File: config.mk
export PLATFORM = asap7
export DESIGN_NAME = square_renderer
export DESIGN_NICKNAME = d
export VERILOG_FILES = /design/src/rtl/square_renderer.sv
export SDC_FILE = /design/constraint.sdc
export NUM_CORES = 1
export LEC_CHECK = 0
export ABC_AREA = 1
export ABC_CLOCK_PERIOD_IN_PS = 340
export CAP_MARGIN = 10
export CORE_MARGIN = 1.2
export CORE_UTILIZATION = 45
export CORNER = TC
export DETAILED_ROUTE_END_ITERATION = 8
export DONT_BUFFER_PORTS = 1
export GPL_TIMING_DRIVEN = 0
export PLACE_DENSITY_LB_ADDON = 0.05
export SYNTH_ARGS = -nofsm -noshare
export SYNTH_HDL_FRONTEND = slang
export SYNTH_SLANG_ARGS = --single-unit
File: constraint.sdc
# times in ps, capacitances in fF
create_clock -name clk -period 340 [get_ports clk]
set_input_delay 34 -clock clk [delete_from_list [all_inputs] [get_ports clk]]
set_output_delay 34 -clock clk [all_outputs]
set_load 0.5 [all_outputs]
File: src/rtl/square_renderer.sv
// Bouncing-square overlay. It draws a solid square over the timing generator's raster.
// Once per frame the square moves diagonally and bounces off the screen edges.
module square_renderer #(
  parameter int SQ_SIZE = 32,
  parameter int STEP    = 2
) (
  input  logic       clk,
  input  logic       reset,
  input  logic [9:0] hpos,
  input  logic [9:0] vpos,
  input  logic       display_on,
  input  logic       hsync_in,
  input  logic       vsync_in,
  input  logic       pause,
  output logic [5:0] rgb,
  output logic       hsync_out,
  output logic       vsync_out,
  output logic       frame_tick,
  output logic [9:0] sq_x,
  output logic [9:0] sq_y
);

  localparam logic [10:0] LIM_X        = 11'(640 - SQ_SIZE);
  localparam logic [10:0] LIM_Y        = 11'(480 - SQ_SIZE);
  localparam logic [10:0] STEP_W       = 11'(STEP);
  localparam logic [10:0] SIZE_W       = 11'(SQ_SIZE);
  localparam logic [9:0]  START_X      = 10'((640 - SQ_SIZE) / 2);
  localparam logic [9:0]  START_Y      = 10'((480 - SQ_SIZE) / 2);
  localparam logic [5:0]  START_COLOUR = 6'h30;

  logic [9:0]  sq_x_q, sq_x_d, sq_y_q, sq_y_d;
  logic        dir_x_q, dir_x_d, dir_y_q, dir_y_d;
  logic [5:0]  colour_q, colour_d, rgb_q, rgb_d;
  logic        hsync_q, hsync_d, vsync_q, vsync_d;
  logic        frame_tick_q, frame_tick_d;
  logic        is_event, in_x, in_y;
  logic [10:0] x_ext, y_ext, h_ext, v_ext;
  logic [11:0] axis_x, axis_y;

  // Returns {reversed, new_dir, new_pos}. dir=1 means moving towards the limit.
  function automatic logic [11:0] step_axis(input logic [10:0] pos, input logic dir,
                                            input logic [10:0] lim);
    logic [11:0] r;
    if (dir) begin
      if (pos + STEP_W >= lim) r = {1'b1, 1'b0, lim[9:0]};
      else                     r = {1'b0, 1'b1, 10'(pos + STEP_W)};
    end else begin
      if (pos <= STEP_W) r = {1'b1, 1'b1, 10'd0};
      else               r = {1'b0, 1'b0, 10'(pos - STEP_W)};
    end
    return r;
  endfunction

  always_comb begin
    is_event = (hpos == 10'd0) && (vpos == 10'd480);
    x_ext    = {1'b0, sq_x_q};
    y_ext    = {1'b0, sq_y_q};
    h_ext    = {1'b0, hpos};
    v_ext    = {1'b0, vpos};
    axis_x   = step_axis(x_ext, dir_x_q, LIM_X);
    axis_y   = step_axis(y_ext, dir_y_q, LIM_Y);

    sq_x_d   = sq_x_q;
    sq_y_d   = sq_y_q;
    dir_x_d  = dir_x_q;
    dir_y_d  = dir_y_q;
    colour_d = colour_q;
    if (is_event && !pause) begin
      sq_x_d  = axis_x[9:0];
      dir_x_d = axis_x[10];
      sq_y_d  = axis_y[9:0];
      dir_y_d = axis_y[10];
      // A corner hit reverses both axes but still advances the colour only once; 0 is skipped.
      if (axis_x[11] || axis_y[11])
        colour_d = (colour_q == 6'd63) ? 6'd1 : colour_q + 6'd1;
    end

    // The hit test uses the position held before this edge's update.
    in_x         = (h_ext >= x_ext) && (h_ext < x_ext + SIZE_W);
    in_y         = (v_ext >= y_ext) && (v_ext < y_ext + SIZE_W);
    rgb_d        = (display_on && in_x && in_y) ? colour_q : 6'h00;
    hsync_d      = hsync_in;
    vsync_d      = vsync_in;
    frame_tick_d = is_event;
  end

  always_ff @(posedge clk) begin
    if (reset) begin
      sq_x_q       <= START_X;
      sq_y_q       <= START_Y;
      dir_x_q      <= 1'b1;
      dir_y_q      <= 1'b1;
      colour_q     <= START_COLOUR;
      rgb_q        <= 6'h00;
      hsync_q      <= 1'b1;
      vsync_q      <= 1'b1;
      frame_tick_q <= 1'b0;
    end else begin
      sq_x_q       <= sq_x_d;
      sq_y_q       <= sq_y_d;
      dir_x_q      <= dir_x_d;
      dir_y_q      <= dir_y_d;
      colour_q     <= colour_d;
      rgb_q        <= rgb_d;
      hsync_q      <= hsync_d;
      vsync_q      <= vsync_d;
      frame_tick_q <= frame_tick_d;
    end
  end

  assign rgb        = rgb_q;
  assign hsync_out  = hsync_q;
  assign vsync_out  = vsync_q;
  assign frame_tick = frame_tick_q;
  assign sq_x       = sq_x_q;
  assign sq_y       = sq_y_q;

endmodule

==> results of run 1 <==
[critical path, delay by kind of cell (launching register included)]
kind	cells	cell delay (ps)
flops	1	59
compound gates	4	83
buf+inv	2	48
simple gates	6	115
[layer usage]
layer	wire, um	GRT usage	vias up	share of wire
M7	0	0	-	0
M5	48	0.0207	2	0.047
M4	73	0.0213	43	0.071
M6	0	0	0	0
M3	478	0.153	159	0.46
M2	430	0.182	1918	0.42
M1	-	-	1416	-
[state kept, by name, indices dropped and copies added (netlist names)]
| signal | cells |
|---|---|
| sq_y | 9 |
| colour_q | 6 |
| hsync_out | 1 |
| dir_y_q | 1 |
| vsync_out | 1 |
| dir_x_q | 1 |
| frame_tick | 1 |
| sq_x | 9 |
| rgb | 6 |
[worst paths after layout]
path / cells after the start / slack, ps / to
max: 12 / 13 / colour_q[4]
max reg2reg: 12 / 13 / colour_q[4]
min reg2reg: 1 / 54 / rgb[5]
min: 2 / 9 / sq_x[1]
[placed cells by master, fill, tap and decap left out, types with 5 or more instances in the layout]
cell,count
OA21x2,13
AND3x1,11
BUFx2,17
BUFx6f,5
AO21x1,42
INVx1,58
OAI21x1,35
AOI21x1,29
NAND2x1,35
BUFx3,9
DFFHQNx1,32
INVx2,7
OR3x1,7
AND4x1,5
NAND3x1,8
XOR2x2,24
AND2x2,22
NOR2x2,7
NOR2x1,36
[through the flow]
| step | power, mW | hold WS [ps] | cells | util |
|---|---|---|---|---|
| after floorplan | 0.144 | 44.1 | 429 | - |
| after global placement | 0.146 | 44.3 | 503 | 0.494 |
| after detailed placement | 0.146 | 44.3 | 503 | 0.494 |
| after CTS | 0.217 | 7.77 | 515 | 0.505 |
| after global routing | 0.221 | 6.98 | 519 | 0.509 |
| final | 0.215 | 8.58 | 519 | 0.509 |
[power groups by stage]
stage               combinational, mW  sequential (mW)  clock (mW)
global placement               0.0192            0.127           0
global route                   0.0214            0.121      0.0787
finish                         0.0203            0.121      0.0740
CTS                            0.0204            0.121      0.0755
detailed placement             0.0194            0.127           0
floorplan                      0.0175            0.127           0
[cell families after synthesis]
kind of cell | Yosys count | share of synthesized area
compound gates | 127 | 0.281
fa+ha+maj | 3 | 0.00808
xor+xnor | 26 | 0.0856
buf+inv | 86 | 0.102
flops | 35 | 0.209
other cells | 1 | 0.000897
simple gates | 150 | 0.313
[repair_timing]
item | 4_1_cts | 5_1_grt
endpoints found under the hold margin | 3 | 0
hold buffers | 5 | 0
endpoints found under the setup margin | 6 | 6
setup buffers | 0 | 4
pin swaps | 0 | 1
cloned | 0 | 0
gates resized for setup | 3 | 0
[cell type report]
type	instances	area, um^2	share of cell area
Timing Repair Buffer	9	0.773	0.0147
Tap cell	74	2.16	0.0411
Tie cell	2	0.0875	0.00167
Sequential cell	35	10.2	0.195
Clock buffer	7	0.685	0.0131
Multi-Input combinational cell	306	33.5	0.639
Inverter	67	3.12	0.0595
Buffer	19	1.85	0.0353
==> out/results.tsv, run 1 <==
stage	metric	value	unit
setup_path	cp.required	377	ps
yosys	yosys-top-cells-area	DFFHQNx1 (21%), OAI21x1 (8.4%), XOR2x2 (7.9%)	
place	hpwl	845	um
setup_path	crit_path_frequent_cell	OAI21x1	
floorplanning	initial_utilization	0.473	
cells_and_area	drive_gt1_frac	0.294	
clock_network	cts.sinks	35	
power_and_ir_drop	swShare	0.244	
timing	period_share	0.961	
place	pre_cts_slack	1.13	ps
yosys	async_flop_share	0	
setup_path	cp-startpoint	sq_x[2]	
floorplanning	chipWidth	12.8	um
clock_network	cts_root_buf	BUFx2	
yosys	yosysTopAreaCellShare	0.209	
timing	drv_slew	0	
routing	drc_errors	0	
timing	fin_setup_tns	0	ps
routing	wl	1.03	mm
power_and_ir_drop	leakagePower	53.1	nW
power_and_ir_drop	seq_power_share	0.562	
global_route	grt_util_all_layers	0.0777	
timing	fmax	3060	MHz
clock_network	clk-insertion-delay-late	52	ps
clock_network	clk_pin_slew	34	ps
yosys	yosysSeqAreaShare	0.209	
yosys	ys.flop_type	DFFHQNx1	
place	placedInstanceArea	50.9	um^2
timing	fin_crit	327	ps
floorplanning	die_h	12.8	um
routing	via_per_inst	6.82	
flow_run	max_cap_violations	0	
yosys	synth_most_common_cell	INVx1	
clock_network	tritoncts	done	
yosys	ys_types	37	
yosys	ys_warn_count	1	
floorplanning	ioPinCount	55	
setup_path	startpoint_type	register	
power_and_ir_drop	powerDensity	4110	mW/mm^2
routing	drt_iter0_markers	55	
cells_and_area	final_nets	471	
setup_path	critPathCaptureType	register	
yosys	syn-cell-area	48.7	um^2
routing	wl_per_cell	1.99	um
timing	rsz0062_at_grt	no	
min_path	hold_path.class	in -> reg	
cells_and_area	stdcell_area	52.4	um^2
global_route	grt_max_degree	11	
setup_path	slowest_stage	DFFHQNx1	
power_and_ir_drop	ir_drop	0.00216	V
yosys	yosys.area.top_type	DFFHQNx1	
setup_path	max_stage_delay	59	ps
power_and_ir_drop	p_sw	0.0526	mW
global_route	grt_pass1_wl	1.64	mm
setup_path	crit_fanout	9	
timing	hold_violations	0	
timing	setup_slack	13.1	ps
global_route	grt_pass1_vias	3351	
setup_path	reg2reg_from	sq_x[2]	
cells_and_area	area.growth.synth_to_final	7.60	%
routing	num_vias	3538	
cells_and_area	antennaDiodeCount	0	
place	gp_congestion	0.584	
cells_and_area	fillers	600	
power_and_ir_drop	p_clk_frac	0.344	
floorplanning	core	103	um^2
power_and_ir_drop	p_int	0.163	mW
yosys	postSynthCellCount	428	
place	portBuffers	0	
routing	ant_nets	0	
yosys	synth_commonest_cells	INVx1 (58), AO21x1 (42), NOR2x1 (36)	
yosys	ys_ff_latch	35	
timing	maxSlewHeadroom	0.605	
timing	finalSetupViolations	0	
setup_path	path_class	reg -> reg	
clock_network	cts_buffer_depth	2	
min_path	hp-start	reset	
floorplanning	dieArea	164	um^2
timing	tightest_slew	126	ps
routing	dr.pass1.iters	3	
clock_network	cts_buffers	5	
yosys	avgSynthCellArea	0.114	um^2
setup_path	crit_arrival	364	ps
clock_network	htree_levels	2	
global_route	grt_overflow_total	0	
setup_path	crit_chain	BUFx6f > NOR2x2 > NAND2x2 > NOR2x1 > OAI21x1 > NAND2x1 > OAI21x1 > AOI21x1 > OAI21x1 > BUFx6f > NAND2x1 > NAND3x1	
timing	skew	4.88	ps
floorplanning	rows	37	
run_status	status	completed	
power_and_ir_drop	p_comb_frac	0.094	
(Power assumes the default switching activity.)
==> run 2: changes to the inputs <==
- ABC_AREA: 1 -> 0
==> run 2 against run 1 <==
Effect of this change: register-to-register slack got worse by 6 ps; fmax fell by 1.9%; sequential cell count did not move; synthesized cell count is 4.0% lower; via count up 11%; clock skew up 0.45 ps; sequential share of layout area grew 0.76 points.
==> out/results.tsv, run 2 <==
stage	metric	value	unit	change
global_route	grt_util_all_layers	0.0867		+0.00906
yosys	postSynthCellCount	411		-4.0%
power_and_ir_drop	swShare	0.283		+0.0387
power_and_ir_drop	p_sw	0.0680	mW	+29%
yosys	yosysTopAreaCellShare	0.220		+0.0107
power_and_ir_drop	powerDensity	4790	mW/mm^2	+17%
timing	maxSlewHeadroom	0.817		+0.212
cells_and_area	final_nets	456		-3.2%
cells_and_area	layout_commonest_cell	INVx1		
floorplanning	die_h	12.6	um	-2.0%
yosys	synthSimpleGateAreaFrac	0.289		-0.0243
yosys	ys.flop_type	DFFHQNx1		
run_status	status	completed		
cells_and_area	fillers	575		-4.2%
cells_and_area	drive_gt1_frac	0.346		+0.0513
power_and_ir_drop	ir_drop	0.00226	V	+4.5%
power_and_ir_drop	leakagePower	49.1	nW	-7.6%
power_and_ir_drop	p_clk_frac	0.327		-0.017
cells_and_area	multi_input_area	29.9	um^2	-11%
setup_path	critPathCaptureType	register		
cells_and_area	final_cell_mix	INVx1 (58), DFFHQNx1 (35), BUFx2 (34), AO21x1 (33)		
cells_and_area	antennaDiodeCount	0		unchanged
place	hpwl	852	um	+0.89%
place	portBuffers	0		unchanged
yosys	synth_fa_ha_area_frac	0.0141		+0.00607
global_route	grt_max_degree	13		+2
yosys	async_flop_share	0		unchanged
yosys	ys_warn_count	1		unchanged
yosys	yosys-top-cells-area	DFFHQNx1 (22%), AO21x1 (6.2%), INVx1 (5.5%)		
yosys	avgSynthCellArea	0.113	um^2	-0.91%
timing	skew	5.33	ps	+0.453 ps
yosys	ys_types	40		+8.1%
timing	finalSetupViolations	0		unchanged
floorplanning	core	101	um^2	-2.1%
setup_path	startpoint_type	register		
global_route	grt_pass1_vias	3485		+4.0%
yosys	yosys.area.top_type	DFFHQNx1		
yosys	syn-cell-area	46.4	um^2	-4.8%
yosys	ys_ff_latch	35		unchanged
power_and_ir_drop	seq_power_share	0.508		-0.054
yosys	synth_commonest_cells	INVx1 (58), DFFHQNx1 (35), AO21x1 (33)		
clock_network	cts_buffer_depth	2		unchanged
timing	fmax	3000	MHz	-1.9%
routing	drt_iter0_markers	129		+130%
floorplanning	initial_utilization	0.460		-0.0133
timing	hold_violations	0		unchanged
timing	fin_crit	333	ps	+6.16 ps
setup_path	path_class	reg -> reg		
routing	via_per_inst	7.77		+14%
power_and_ir_drop	p_comb_frac	0.165		+0.071
power_and_ir_drop	p_int	0.172	mW	+6.0%
yosys	synth_most_common_cell	INVx1		
clock_network	clk_pin_slew	39	ps	+5 ps
floorplanning	dieArea	158	um^2	-3.9%
clock_network	cts_root_buf	BUFx2		
routing	ant_nets	0		unchanged
setup_path	crit_arrival	377	ps	+13 ps
clock_network	cts.sinks	35		unchanged
routing	wl_per_cell	2.28	um	+15%
yosys	synth_xor_area_frac	0.0207		-0.0648
routing	drc_errors	0		unchanged
clock_network	cts_buffers	5		unchanged
floorplanning	chipWidth	12.6	um	-2.0%
flow_run	max_cap_violations	0		unchanged
min_path	hold_path.class	in -> reg		
cells_and_area	finalCoreUtilization	0.498		-0.0108
place	gp_congestion	0.564		-3.3%
setup_path	crit_fanout	10		+1
global_route	grt_pass1_wl	1.79	mm	+9.3%
cells_and_area	final_cells	505		-2.7%
yosys	synth_compound_area_frac	0.321		+0.0407
timing	tightest_slew	58.6	ps	-67.7 ps
clock_network	tritoncts	done		
cells_and_area	seq_area	10.2	um^2	-0.43%
routing	dr.pass1.iters	4		+1
routing	num_vias	3926		+11%
floorplanning	ioPinCount	55		unchanged
timing	period_share	0.979		+0.0181
timing	rsz0062_at_grt	no		
floorplanning	rows	37		unchanged
clock_network	clk-insertion-delay-late	55	ps	+3 ps
yosys	yosysSeqAreaShare	0.220		+0.0107
place	placedCellCount	486		-3.4%
clock_network	htree_levels	2		unchanged
setup_path	cp.required	384	ps	+7 ps
cells_and_area	area.growth.synth_to_final	8.36	%	
yosys	synth_comb_area_leader	compound AO/OA/AOI/OAI gates		
timing	drv_slew	0		unchanged
global_route	grt_overflow_total	0		unchanged
routing	wl	1.15	mm	+12%
## run 2: cell type report
cell class,count,share of cell area
flip-flops and latches,35,0.203
clock inverters,2,0.00348
repair buffers,11,0.0180
inverters,58,0.0505
multi-input cells,277,0.596
plain buffers,40,0.0734
tie cells,2,0.00174
well taps,74,0.0429
clock buffers,6,0.0113
## run 2: worst max-delay path: stages, from the launching register on
cell and delay [ps]:
DFFHQNx1 56, BUFx3 30, OR4x1 43, OA21x2 30, OA211x2 33, BUFx6f 21, OR2x4 34, BUFx4f 27
AOI211x1 16, OA211x2 29
## run 2: metrics by stage
| stage | power [mW] | hold WS (ps) | setup TNS (ps) | cell area, um^2 | setup slack [ps] |
|---|---|---|---|---|---|
| after floorplan | 0.161 | 44.1 | 0 | 46.4 | 19.0 |
| after global placement | 0.164 | 44.2 | -0.602 | 48.6 | -0.602 |
| after detailed placement | 0.165 | 44.3 | -0.843 | 48.6 | -0.843 |
| after CTS | 0.241 | 2.82 | 0 | 50.0 | 1.09 |
| after global routing | 0.248 | 1.75 | 0 | 50.3 | 0.0625 |
| final | 0.241 | 4.33 | 0 | 50.3 | 6.98 |
## run 2: final timing paths
check                           cells after the start     endpoint         from  slack, ps
worst max-delay path                                9  colour_q[1]      sq_y[4]          7
worst min-delay path                                2      sq_x[2]        reset          4
worst min register to register                      2       rgb[5]  colour_q[5]         68
worst max register to register                      9  colour_q[1]      sq_y[4]          7
## run 2: what timing repair did
action / 4_1_cts / 5_1_grt
endpoints found under the hold margin: 5 / 0
setup buffers: 1 / 2
endpoints found under the setup margin: 1 / 5
hold buffers: 8 / 0
gates resized for setup: 0 / 2
pin swaps: 1 / 2
## run 2: cell families after synthesis
family          count (synthesis)
other cells                     1
buf+inv                        98
compound gates                125
simple gates                  141
xor+xnor                        6
flops                          35
fa+ha+maj                       5
## run 2: per-layer routing
| layer | wire length, um | vias up | GRT usage |
|---|---|---|---|
| M1 | - | 1519 | - |
| M5 | 29 | 0 | 0.0185 |
| M3 | 536 | 261 | 0.167 |
| M2 | 457 | 2113 | 0.201 |
| M4 | 125 | 33 | 0.0354 |
| M7 | 0 | - | 0 |
| M6 | 0 | 0 | 0 |
## run 2: power groups by stage
stage | Clock [mW] | Combinational, mW | Sequential [mW]
floorplan | 0 | 0.0331 | 0.128
global placement | 0 | 0.0367 | 0.128
detailed placement | 0 | 0.0370 | 0.128
CTS | 0.0801 | 0.0384 | 0.122
global route | 0.0841 | 0.0416 | 0.122
finish | 0.0787 | 0.0397 | 0.122
==> run 3: changes to the inputs <==
- BUFFER_PORTS_ARGS: not set -> -buffer_cell BUFx4_ASAP7_75t_R
- DONT_BUFFER_PORTS: 1 -> not set
==> run 3 against run 2 <==
Effect of this change: clock power decreased by 4.2%; sequential share of layout area decreased by 1.5 points; final cell count increased by 7.5%; largest power group unchanged; critical path depth decreased by 1; critical path type unchanged; clock skew increased by 0.88 ps.
==> out/results.tsv, run 3 (synthesis results as in run 2) <==
stage	metric	value	unit	change
routing	dr_wl_m3	526	um	-1.9%
routing	drc_errors	0		unchanged
cells_and_area	area.growth.synth_to_final	17.2	%	
timing	period_share	0.987		+0.00731
routing	wl_per_cell	2.07	um	-9.0%
timing	maxSlewHeadroom	0.809		-0.00803
timing	tightest_slew	61.2	ps	+2.57 ps
floorplanning	core	101	um^2	unchanged
global_route	grt_util_all_layers	0.0855		-0.00126
clock_network	cts_buffer_depth	2		unchanged
floorplanning	die_h	12.6	um	unchanged
setup_path	path_class	reg -> reg		
clock_network	htree_levels	2		unchanged
routing	dr_wl_m4	103	um	-18%
routing	drt_iter0_markers	136		+5.4%
clock_network	clk-insertion-delay-late	55	ps	about the same
flow_run	max_cap_violations	0		unchanged
clock_network	cts_buffers	5		unchanged
cells_and_area	layout_commonest_cell	INVx1		
global_route	grt_max_degree	11		-2
cells_and_area	antennaDiodeCount	0		unchanged
global_route	grt_pass1_vias	3707		+6.4%
setup_path	cp.required	393	ps	+8 ps
floorplanning	rows	37		unchanged
setup_path	critPathCaptureType	register		
setup_path	startpoint_type	register		
timing	fin_setup_tns	0	ps	unchanged
timing	drv_slew	0		unchanged
routing	wl	1.13	mm	-2.2%
timing	fmax	2980	MHz	-0.74%
place	hpwl	857	um	+0.61%
min_path	hp-start	hsync_in		
routing	num_vias	4057		+3.3%
clock_network	cts.sinks	35		unchanged
setup_path	max_stage_delay	59	ps	+3 ps
cells_and_area	multi_input_area	29.9	um^2	about the same
clock_network	holdBufCountCts	0		-8
timing	finalSetupViolations	0		unchanged
routing	via_per_inst	7.47		-3.9%
floorplanning	ioPinCount	55		unchanged
routing	top_layer	M5		
setup_path	slowest_stage	DFFHQNx1		
routing	dr.pass1.iters	4		unchanged
place	placedCellCount	533		+9.7%
setup_path	critPathBufInv	2		-1
power_and_ir_drop	powerDensity	4550	mW/mm^2	-5.0%
setup_path	crit_arrival	388	ps	+11 ps
power_and_ir_drop	leakagePower	56.6	nW	+15%
floorplanning	chipWidth	12.6	um	unchanged
cells_and_area	drive_gt1_frac	0.401		+0.0551
timing	hold_violations	0		unchanged
min_path	hold_path.class	in -> reg		
timing	fin_crit	336	ps	+2.49 ps
cells_and_area	final_nets	495		+8.6%
floorplanning	initial_utilization	0.460		unchanged
timing	rsz0062_at_grt	no		
setup_path	cp-startpoint	sq_y[7]		
run_status	status	completed		
timing	skew	6.21	ps	+0.883 ps
cells_and_area	final_cells	543		+7.5%
clock_network	tritoncts	done		
setup_path	reg2reg_from	sq_y[7]		
cells_and_area	fillers	585		+1.7%
floorplanning	dieArea	158	um^2	unchanged
setup_path	crit_fanout	10		unchanged
cells_and_area	seq_area	10.2	um^2	unchanged
place	portBuffers	47		+47
place	gp_congestion	0.579		+2.7%
global_route	grt_overflow_total	0		unchanged
setup_path	path_delay_family	simple AND/OR/NAND/NOR gates		
routing	m2_length	467	um	+2.2%
setup_path	crit_path_frequent_cell	OA211x2		
routing	ant_nets	0		unchanged
power_and_ir_drop	power	0.247	mW	+2.8%
setup_path	crit_chain	BUFx4f > AND4x2 > AND5x1 > NOR2x1 > BUFx3 > OA211x2 > OR4x1 > OA211x2		
clock_network	clk_pin_slew	38	ps	-2 ps
power_and_ir_drop	ir_drop	0.00220	V	-2.4%
clock_network	cts_root_buf	BUFx2		
cells_and_area	final_cell_mix	INVx1 (58), BUFx4 (47), DFFHQNx1 (35), AO21x1 (33), BUFx2 (27)		
global_route	grt_pass1_wl	1.81	mm	+0.67%
run 3: where the power goes:
| group | leakage [nW] | switching, mW | internal, mW | total [mW] |
|---|---|---|---|---|
| combinational | 48.2 | 0.0239 | 0.0256 | 0.0495 |
| sequential | 7.60 | 0.000273 | 0.122 | 0.122 |
| clock | 0.784 | 0.0428 | 0.0326 | 0.0754 |
| total | 56.6 | 0.0670 | 0.180 | 0.247 |
run 3: routing by layer:
metal,vias up,GRT usage
M1,1596,-
M2,2173,0.201
M3,255,0.168
M4,33,0.0265
M5,0,0.0185
M6,0,0
M7,-,0
run 3: final cells by class:
cell class                 instances  share of cell area
sequential                        35               0.188
clock buffer                       7              0.0126
inverter                          58              0.0467
buffer                            40              0.0676
tap                               74              0.0397
timing repair buffer              50              0.0931
tie                                2             0.00161
multi-input combinational        277               0.551
run 3: path summary, 6_finish.rpt:
check	to	slack (ps)	depth (start not counted)
min	hsync_out	6	2
min reg2reg	rgb[5]	69	2
max	sq_y[3]	4	8
max reg2reg	sq_y[3]	4	8
run 3: what timing repair did:
item	CTS	global route
setup buffers	1	2
gates resized for setup	0	2
endpoints found under the setup margin	1	5
pin swaps	1	1
run 3: stage by stage:
step	hold WS, ps	area, um^2	setup WS, ps	util
after global routing	0.608	54.4	0.840	0.539
after detailed placement	68.2	53.4	0.401	0.529
final	5.89	54.4	4.49	0.539
after CTS	4.72	54.2	3.96	0.537
after floorplan	44.1	46.4	19.0	-
after global placement	68.0	53.4	0.347	0.529
